**config.mk**
```make
export PLATFORM = ihp-sg13g2
export DESIGN_NAME = qam_symbol_scheduler
export DESIGN_NICKNAME = d
export VERILOG_FILES = /design/src/rtl/qam_symbol_scheduler.sv
export SDC_FILE = /design/constraint.sdc
export NUM_CORES = 1
export LEC_CHECK = 0
export BUFFER_PORTS_ARGS = -buffer_cell sg13g2_buf_2
export CORE_MARGIN = 20
export CORE_UTILIZATION = 58
export CTS_BUF_LIST = sg13g2_buf_4 sg13g2_buf_8 sg13g2_buf_16
export CTS_CLUSTER_SIZE = 8
export DETAILED_ROUTE_END_ITERATION = 10
export PLACE_DENSITY_LB_ADDON = 0.2
export SETUP_SLACK_MARGIN = 0.1
export SLEW_MARGIN = 40
export SYNTH_ARGS = -nofsm -noshare
export SYNTH_HDL_FRONTEND = slang
export SYNTH_SLANG_ARGS = --single-unit
```
**constraint.sdc**
```tcl
create_clock -name clk -period 1.25 [get_ports clk]
set_input_delay 0.0625 -clock clk [delete_from_list [all_inputs] [get_ports clk]]
set_output_delay 0.0625 -clock clk [all_outputs]
set_load 0.1 [all_outputs]
```
**src/rtl/qam_symbol_scheduler.sv**
```systemverilog
// Splits payload words LSB-first into 1/2/4-bit QAM symbols and issues each one
// to the selected modulator over a valid/ready handshake.
module qam_symbol_scheduler #(
    parameter int WORD_W = 32,
    parameter int CNT_W  = 6
) (
    input  logic              clk,
    input  logic              rst,
    input  logic [WORD_W-1:0] word_in,
    input  logic              word_valid,
    output logic              word_ready,
    input  logic [2:0]        qam,
    output logic [3:0]        sym_out,
    output logic [2:0]        sym_bits,
    output logic [2:0]        sym_sel,
    output logic              sym_valid,
    input  logic              mod_ready,
    output logic              word_done,
    output logic              error
);

    typedef enum logic [0:0] {
        ST_IDLE = 1'b0,
        ST_SEND = 1'b1
    } state_t;

    state_t            state_r;
    logic [WORD_W-1:0] shift_r;
    logic [CNT_W-1:0]  cnt_r;
    logic [3:0]        sym_out_r;
    logic [2:0]        sym_bits_r;
    logic [2:0]        sym_sel_r;
    logic              word_ready_r;
    logic              sym_valid_r;
    logic              word_done_r;
    logic              error_r;

    logic              accept_s;
    logic              xfer_s;
    logic              last_s;
    logic [WORD_W-1:0] shifted_s;

    function automatic logic [2:0] mode_bps(input logic [2:0] mode);
        case (mode)
            3'd1:    return 3'd2;
            3'd2:    return 3'd4;
            default: return 3'd1;
        endcase
    endfunction

    function automatic logic [2:0] mode_sel(input logic [2:0] mode);
        case (mode)
            3'd1:    return 3'b010;
            3'd2:    return 3'b100;
            default: return 3'b001;
        endcase
    endfunction

    function automatic logic mode_illegal(input logic [2:0] mode);
        return (mode > 3'd2);
    endfunction

    function automatic logic [CNT_W-1:0] sym_count(input logic [2:0] bps);
        case (bps)
            3'd2:    return CNT_W'(WORD_W / 2);
            3'd4:    return CNT_W'(WORD_W / 4);
            default: return CNT_W'(WORD_W);
        endcase
    endfunction

    function automatic logic [3:0] slice_sym(input logic [WORD_W-1:0] w, input logic [2:0] bps);
        case (bps)
            3'd2:    return {2'b00, w[1:0]};
            3'd4:    return w[3:0];
            default: return {3'b000, w[0]};
        endcase
    endfunction

    function automatic logic [WORD_W-1:0] shift_word(input logic [WORD_W-1:0] w, input logic [2:0] bps);
        case (bps)
            3'd2:    return {2'b00, w[WORD_W-1:2]};
            3'd4:    return {4'b0000, w[WORD_W-1:4]};
            default: return {1'b0, w[WORD_W-1:1]};
        endcase
    endfunction

    // Handshake qualifiers and the next shift-register value.
    always_comb begin
        accept_s  = 1'b0;
        xfer_s    = 1'b0;
        last_s    = 1'b0;
        shifted_s = shift_word(shift_r, sym_bits_r);
        if (state_r == ST_IDLE) begin
            accept_s = word_valid & word_ready_r;
        end else begin
            xfer_s = sym_valid_r & mod_ready;
            last_s = xfer_s & (cnt_r == CNT_W'(1));
        end
    end

    // Word/symbol sequencer with all outputs registered.
    always_ff @(posedge clk or negedge rst) begin
        if (!rst) begin
            state_r      <= ST_IDLE;
            shift_r      <= '0;
            cnt_r        <= '0;
            sym_out_r    <= 4'd0;
            sym_bits_r   <= 3'd1;
            sym_sel_r    <= 3'b001;
            word_ready_r <= 1'b0;
            sym_valid_r  <= 1'b0;
            word_done_r  <= 1'b0;
            error_r      <= 1'b0;
        end else begin
            case (state_r)
                ST_IDLE: begin
                    word_done_r <= 1'b0;
                    if (accept_s) begin
                        shift_r      <= word_in;
                        sym_out_r    <= slice_sym(word_in, mode_bps(qam));
                        sym_bits_r   <= mode_bps(qam);
                        sym_sel_r    <= mode_sel(qam);
                        cnt_r        <= sym_count(mode_bps(qam));
                        error_r      <= error_r | mode_illegal(qam);
                        word_ready_r <= 1'b0;
                        sym_valid_r  <= 1'b1;
                        state_r      <= ST_SEND;
                    end else begin
                        word_ready_r <= 1'b1;
                        sym_valid_r  <= 1'b0;
                    end
                end
                ST_SEND: begin
                    if (xfer_s) begin
                        shift_r   <= shifted_s;
                        sym_out_r <= slice_sym(shifted_s, sym_bits_r);
                        cnt_r     <= cnt_r - CNT_W'(1);
                        if (last_s) begin
                            word_done_r  <= 1'b1;
                            sym_valid_r  <= 1'b0;
                            word_ready_r <= 1'b1;
                            state_r      <= ST_IDLE;
                        end else begin
                            word_done_r <= 1'b0;
                        end
                    end else begin
                        word_done_r <= 1'b0;
                    end
                end
                default: begin
                    state_r      <= ST_IDLE;
                    sym_valid_r  <= 1'b0;
                    word_ready_r <= 1'b0;
                    word_done_r  <= 1'b0;
                end
            endcase
        end
    end

    assign word_ready = word_ready_r;
    assign sym_out    = sym_out_r;
    assign sym_bits   = sym_bits_r;
    assign sym_sel    = sym_sel_r;
    assign sym_valid  = sym_valid_r;
    assign word_done  = word_done_r;
    assign error      = error_r;

endmodule

```
# ---- Yosys cells after proc, flatten, opt, wreduce, memory -nomap -nowiden
# Index checks and enable logic that the tools add are counted.
dict set report word_totals {
  ff_bits 50
  in_bits 39
  output_inout_bits 14
  word_cells 62
}
dict set report op_classes {
  n_addsub 1
  magnitude_cmp 1
  n_eq_ne 10
  muxes 33
  bitwise_logic 5
  n_reduce_logical 3
}
# operator n
set op_table {}
lappend op_table {{two-way mux 32 bit} 2}
lappend op_table {{one-hot mux 32 bit (2 select lines)} 1}
lappend op_table {{one-hot mux 31 bit (2 select lines)} 1}
lappend op_table {{one-hot mux 4 bit (2 select lines)} 3}
lappend op_table {{one-hot mux 6 bit (2 select lines)} 2}
lappend op_table {{two-way mux 1 bit} 13}
lappend op_table {{two-way mux 6 bit} 2}
lappend op_table {{equality test 3 x 2 -> 1 bit (second input constant)} 3}
lappend op_table {{two-way mux 4 bit} 2}
lappend op_table {{one-hot mux 1 bit (2 select lines)} 4}
lappend op_table {{equality test 3 bit (second input constant)} 2}
lappend op_table {{equality test 6 x 1 -> 1 bit (second input constant)} 1}
lappend op_table {{two-way mux 3 bit} 2}
lappend op_table {{one-hot mux 3 bit (2 select lines)} 1}
lappend op_table {{AND reduction 2 bit} 3}
lappend op_table {{subtractor 6 x 1 -> 6 bit (second input constant)} 1}
lappend op_table {{!= test 2 x 1 -> 1 bit (second input constant)} 2}
lappend op_table {{bitwise AND 1 bit} 3}
lappend op_table {{equality test 3 x 1 -> 1 bit (second input constant)} 1}
lappend op_table {{greater-than comparator 3 x 2 -> 1 bit (second input constant)} 1}
lappend op_table {{!= test 2 bit (second input constant)} 1}
lappend op_table {{NOT 1 bit} 1}
lappend op_table {{OR 1 bit} 1}

# ---- Depth between registers and ports, before layout
# Gate-level depths: netlist (run 1).
dict set report logic_depth {
  depth_word 8
  depth_mapped 7
  depth_no_buf 4
}

# ---- Worst setup path before layout (run 1)
# OpenSTA, ideal clock, no wires.
dict set report synth_timing {
  path_kind {register to register}
  from {register sym_sel[1] (netlist name)}
  to {register shift_r[22]}
  t_arrival_ps 1250
  slack_ps -120
  path_stages_with_launch 7
  synth_period_minus_slack_ps 1370
  cell_sequence {dfrbpq_1 buf_8 xor2_1 nand2_2 buf_4 a221oi_1 nand3b_1}
}
# item line_no
set synth_lines {}
lappend synth_lines {{end signal, assigned} 119} ;# shift_r <= word_in;
lappend synth_lines {{end signal, assigned} 135} ;# shift_r <= shifted_s;
lappend synth_lines {{end, declared} 28} ;# logic [WORD_W-1:0] shift_r;

==> flow_summary.toml, run 1 <==
[status]
status = "finished clean"

[yosys]
synthTopCellsByArea = "dfrbpq_1 (41%), nand3b_1 (8.3%), mux2_1 (6.6%), a221oi_1 (5.8%), nand2_1 (4.6%)"
avgSynthCellArea_um2 = 14.8
synth_warnings = 1
syn_area_um2 = 5790
syn_inst = 391
netlist.area_leader.share_pct = 41.5
synth_nets = 430
synth_area_leader_cell = "dfrbpq_1"
synth_common_cells = "dfrbpq_1 (49), nand3b_1 (38), nand2_1 (37), nor2_1 (30), inv_1 (28)"
synth_cell_types = 27
yosysMostFrequentCell = "dfrbpq_1"
synth_seq_cells = 49
ys.flop_type = "dfrbpq_1"
ys_seq_area_share_pct = 41.5

[detailed_routing]
wl_metal2_mm = 5.96
route.metal4.wl_um = 348
drc = 0
vias = 3047
postRouteAntennaNets = 0
drt_wl_total_mm = 12.1
drt_first_pass_iters = 5
via_per_inst = 6.26
wire_per_inst_um = 24.9
dr_wl_metal3_mm = 5.80
highest_layer = "Metal4"
drt_iter0_drc = 203

[worst_setup_path]
crit_required_ns = 1.37
crit_chain = "xor2_1 > nand2_2 > buf_1 > a221oi_1 > nand3b_1"
worst_setup_path_end_kind = "flip-flop"
slowest_stage = "dfrbpq_2"
path_buf_inv = 1
arrival_ns = 1.22
path_delay_family = "flip-flops"
max_stage_delay_ns = 0.24
startpoint_type = "flip-flop"
cp_max_fo = 7
path_class = "flip-flop to flip-flop"

[sta]
fmax_mhz = 904
finalMaxSlewViolations = 0
finalClockSkew_ns = 0.00487
setup_viol = 0
relSlewSlack_pct = 87.9
drv_fanout = 0
finalHoldViolations = 0
worst_pin_slew_ns = 0.304
finalCritPeriodShare_pct = 88.5
period_minus_slack_ns = 1.11
rsz0062_at_grt = "yes"
fin_setup_tns_ns = 0

[cts]
cts_tree = "done"
cts_hold_buf = 0
h-tree-depth = 3
clock_path_buffers = 2
numClockSinks = 49
insertion_delay_ns = 0.23
clk_pin_slew_ns = 0.05
clockRootBuffer = "buf_4"
cts_buffers = 9

[grt]
grt_usage_pct = 8.62
antenna_found_initial = 0
grt_pass1_vias = 3172
grt_max_degree = 9
grt-ovfl-total = 0
grt_pass1_wl_mm = 19.7

[place]
dp_hpwl_mm = 9.48
place_congestion = 0.515
dpl_cell_area_um2 = 6440
port_buffers = 52

[power_and_ir_drop]
totalPowerFinal_mw = 2.78
power_density_nw_per_um2 = 417
p_leak_nw = 203
peakVddDrop_v = 0.00674

[final_layout]
nFillCells = 471
antenna_cells = 0
drive_gt1_share_pct = 17.9
layout.nets = 521
area_growth_pct = 15.0
final_cell_area_um2 = 6660
final_util_pct = 70.9

[floorplanning]
fp.dieW_um = 140
io_pins = 53
start_util_pct = 61.7
die_y_um = 140
coreArea_um2 = 9390
nWellTaps = 0
rows = 25
die_area_um2 = 19600

[run]
drv_cap = 0

[hold_path]
hold_class = "input pin to flip-flop"
## path summary, 6_finish.rpt
check                      slack (ns)  cells past startpoint        start          end
max                              0.14                      5   sym_sel[2]  shift_r[23]
min                             0.008                      3  word_in[31]  shift_r[31]
max reg2reg                      0.14                      5   sym_sel[2]  shift_r[23]
min reg2reg                      0.29                      2   sym_out[3]   sym_out[3]
max in group asynchronous        0.81                      3          rst   sym_out[2]
min in group asynchronous        0.07                      1          rst   sym_sel[2]
## sequential cells by signal, indices dropped and copies added (netlist names)
| register | cells |
|---|---|
| state_r | 1 |
| word_ready | 1 |
| error | 1 |
| word_done | 1 |
| sym_valid | 1 |
| cnt_r | 6 |
| sym_out | 3 |
| shift_r | 32 |
| sym_sel | 3 |
## kinds of logic after synthesis
family	Yosys count	share of synthesized area, %
flops	49	41.5
compound gates	81	15.3
buf+inv	66	8.49
xor+xnor	1	0.251
simple gates	173	27.9
mux	21	6.58
## per-stage QoR
step	setup slack (ns)	cells	hold slack, ns
finish	0.143	487	0.00785
global route	0.0796	487	0.00185
CTS	0.100	484	0.00508
detailed placement	0.117	468	0.259
global placement	0.166	468	0.246
floorplan	0.0665	391	0.160
## timing repair
| item | CTS | global route |
|---|---|---|
| gates resized for setup | 1 | 10 |
| endpoints found under the setup margin | 1 | 29 |
| gates cloned | 0 | 0 |
| setup buffers | 0 | 3 |
| pin swaps | 0 | 0 |
## cell usage in the layout, fill, tap and decap left out, types with 2 or more instances in the layout
| cell type | synthesis | final |
|---|---|---|
| buf_2 | 13 | 67 |
| buf_1 | 22 | 48 |
| dfrbpq_1 | 49 | 45 |
| nand3b_1 | 38 | 38 |
| nand2_1 | 37 | 37 |
| inv_1 | 28 | 35 |
| nor2_1 | 30 | 30 |
| a221oi_1 | 23 | 23 |
| nor2b_1 | 22 | 22 |
| o21ai_1 | 21 | 21 |
| nand3_1 | 21 | 21 |
| a21oi_1 | 22 | 21 |
| mux2_1 | 21 | 21 |
| a22oi_1 | 14 | 14 |
| buf_4 | 1 | 10 |
| and2_1 | 5 | 4 |
| or2_1 | 4 | 4 |
| dfrbpq_2 | 0 | 4 |
| nand2b_1 | 3 | 3 |
| nor3_1 | 4 | 3 |
| and3_1 | 2 | 2 |
| nand4_1 | 2 | 2 |
| or4_1 | 2 | 2 |
| nor4_1 | 2 | 2 |
| buf_8 | 2 | 2 |
## tightest hold or removal path, delay by kind of cell
family	cells	cell delay, ns
AOI/OAI and AO/OA	1	0.05
buffers and inverters	1	0.06
and+or+nand+nor	1	0.04
## per-layer routing
metal	GRT usage (%)	vias up
Metal1	-	1590
Metal2	20.9	1391
Metal3	14.4	66
Metal4	0	0
Metal5	0	-
## layout make-up
cell class,instances,area (µm²),area share [%]
Timing Repair Buffer,118,1020,15.3
Multi-Input combinational cell,276,2910,43.7
Clock buffer,9,131,1.96
Clock inverter,7,38.1,0.572
Sequential cell,49,2410,36.2
Inverter,28,152,2.29
## power breakdown
group,internal (mW),switching [mW],total [mW]
combinational,0.0381,0.0397,0.0779
sequential,2.04,0,2.04
clock,0.283,0.370,0.653
total,2.37,0.410,2.78
Note: power is estimated with default switching activity, not from simulation.
==> inputs of run 2 (changes only) <==
--- a/config.mk
+++ b/config.mk
@@ -13,2 +13,3 @@
 export DETAILED_ROUTE_END_ITERATION = 10
+export GPL_TIMING_DRIVEN = 0
 export PLACE_DENSITY_LB_ADDON = 0.2
==> constraint.sdc (replaced) <==
create_clock -name clk -period 1.25 [get_ports clk]
set_input_delay 0.25 -clock clk [delete_from_list [all_inputs] [get_ports clk]]
set_output_delay 0.25 -clock clk [all_outputs]
set_load 0.1 [all_outputs]
==> flow_summary.toml, run 2 (same netlist as run 1, synthesis figures left out) <==
[power_and_ir_drop]
totalPowerFinal_mw = 2.79
peakVddDrop_v = 0.00530
p_leak_nw = 178
power_density_nw_per_um2 = 374

[worst_setup_path]
slowest_stage = "dfrbpq_2"
max_stage_delay_ns = 0.20
arrival_ns = 1.33
path_buf_inv = 3
path_class = "flip-flop to flip-flop"
startpoint_type = "flip-flop"
path_delay_family = "compound AO/OA/AOI/OAI gates"
crit_chain = "buf_8 > xor2_1 > a21oi_1 > buf_2 > buf_2 > a221oi_1 > a21oi_1"
regToRegStartpoint = "sym_sel[1]"
reg2regPathDepth = 7
cp_max_fo = 8
reg2reg_to = "shift_r[3]"
worst_setup_path_end_kind = "flip-flop"
r2r_slack_ns = 0.04
crit_required_ns = 1.37

[hold_path]
worst_hold_path.num_cells = 3
min_from = "word_in[31]"
holdPathEnd = "shift_r[31]"
hold_class = "input pin to flip-flop"

[grt]
grt_pass1_wl_mm = 22.1
grt_pass1_vias = 3353
grt-ovfl-total = 0
antenna_found_initial = 0
grt_max_degree = 9
grt_usage_pct = 9.94

[run]
drv_cap = 0

[final_layout]
area_growth_pct = 28.7
nFillCells = 384
final-seq-area_um2 = 2410
largest_reg_flops = 32
largestRegisters = "shift_r: 32 flops, cnt_r: 6 flops"
layout.nets = 555
mostFrequentLayoutCells = "buf_2 (75), buf_1 (46), dfrbpq_1 (44)"
multiInputGateArea_um2 = 2940
top_register = "shift_r"
drive_gt1_share_pct = 24.4
final_common_cell = "buf_2"
antenna_cells = 0
final_util_pct = 79.4

[floorplanning]
die_y_um = 140
nWellTaps = 0
coreArea_um2 = 9390
die_area_um2 = 19600
rows = 25
start_util_pct = 61.7
fp.dieW_um = 140
io_pins = 53

[place]
dpl_worst_slack_ns = -0.236
dp_hpwl_mm = 10.9
port_buffers = 52
place_congestion = 0.517

[sta]
fmax_mhz = 826
finalClockSkew_ns = 0.00658
fin_setup_tns_ns = 0
finalMaxSlewViolations = 0
relSlewSlack_pct = 89.4
finalHoldViolations = 0
whs_ns = 0.205
period_minus_slack_ns = 1.21
finalCritPeriodShare_pct = 96.9
worst_pin_slew_ns = 0.267
setup_viol = 0
rsz0062_at_grt = "yes"
drv_fanout = 0
setup_slack_ns = 0.0387

[cts]
clock_path_buffers = 2
clk_pin_slew_ns = 0.05
insertion_delay_ns = 0.24
cts_tree = "done"
h-tree-depth = 3
numClockSinks = 49
clockRootBuffer = "buf_4"
cts_hold_buf = 0
cts_buffers = 9

[detailed_routing]
wire_per_inst_um = 30.0
vias = 3642
via_per_inst = 6.99
drt_wl_total_mm = 15.6
drc = 0
drt_first_pass_iters = 5
postRouteAntennaNets = 0
drt_iter0_drc = 446

[status]
status = "finished clean"
-- run 2: changes by cell type in the layout (fill, tap and decap cells not counted), sizes merged --
| cell | before | now |
|---|---|---|
| buf | 127 | 161 |
-- run 2: what timing repair did --
action,4_1_cts,5_1_grt
setup endpoints to repair,43,39
pin swaps,4,15
resized for setup,44,45
setup buffers,4,17
endpoints found under the hold margin,0,0
-- run 2: layer usage --
metal | track usage (%) | up-vias | wire, µm
Metal1 | - | 1668 | -
Metal2 | 24.4 | 1718 | 7430
Metal3 | 15.7 | 245 | 6670
Metal4 | 0.764 | 11 | 1460
Metal5 | 0 | - | 84
-- run 2: worst max path at each step --
stage	slack (ns)	cells after the start	start	end
3_3_place_gp	0.008	6	mod_ready	shift_r[5]
5_1_grt	-0.02	7	sym_sel[1]	shift_r[3]
4_1_cts	0.09	8	sym_sel[1]	shift_r[27]
2_1_floorplan	0.06	6	sym_sel[1]	shift_r[22]
3_5_place_dp	-0.24	9	mod_ready	shift_r[18]
6_report	0.04	7	sym_sel[1]	shift_r[3]
-- run 2: power breakdown --
part,switching [mW],internal (mW)
combinational,0.0417,0.0378
sequential,0,2.04
clock,0.380,0.283
-- run 2: final cells by class --
| class | instances | share of cell area, % |
|---|---|---|
| plain buffers | 38 | 6.48 |
| inverters | 28 | 2.05 |
| clock buffers | 9 | 1.75 |
| flip-flops and latches | 49 | 32.3 |
| repair buffers | 114 | 17.4 |
| multi-input cells | 276 | 39.4 |
| clock inverters | 7 | 0.511 |
-- run 2: worst min-delay path: stages --
cell and delay (ns):
buf_2 0.06, nand2_1 0.04, o21ai_1 0.06
-- run 2: per-stage QoR --
step	instances	area, µm²
2_1_floorplan	391	5810
3_3_place_gp	443	6280
3_5_place_dp	484	6580
4_1_cts	504	6960
5_1_grt	521	7450
6_report	521	7450
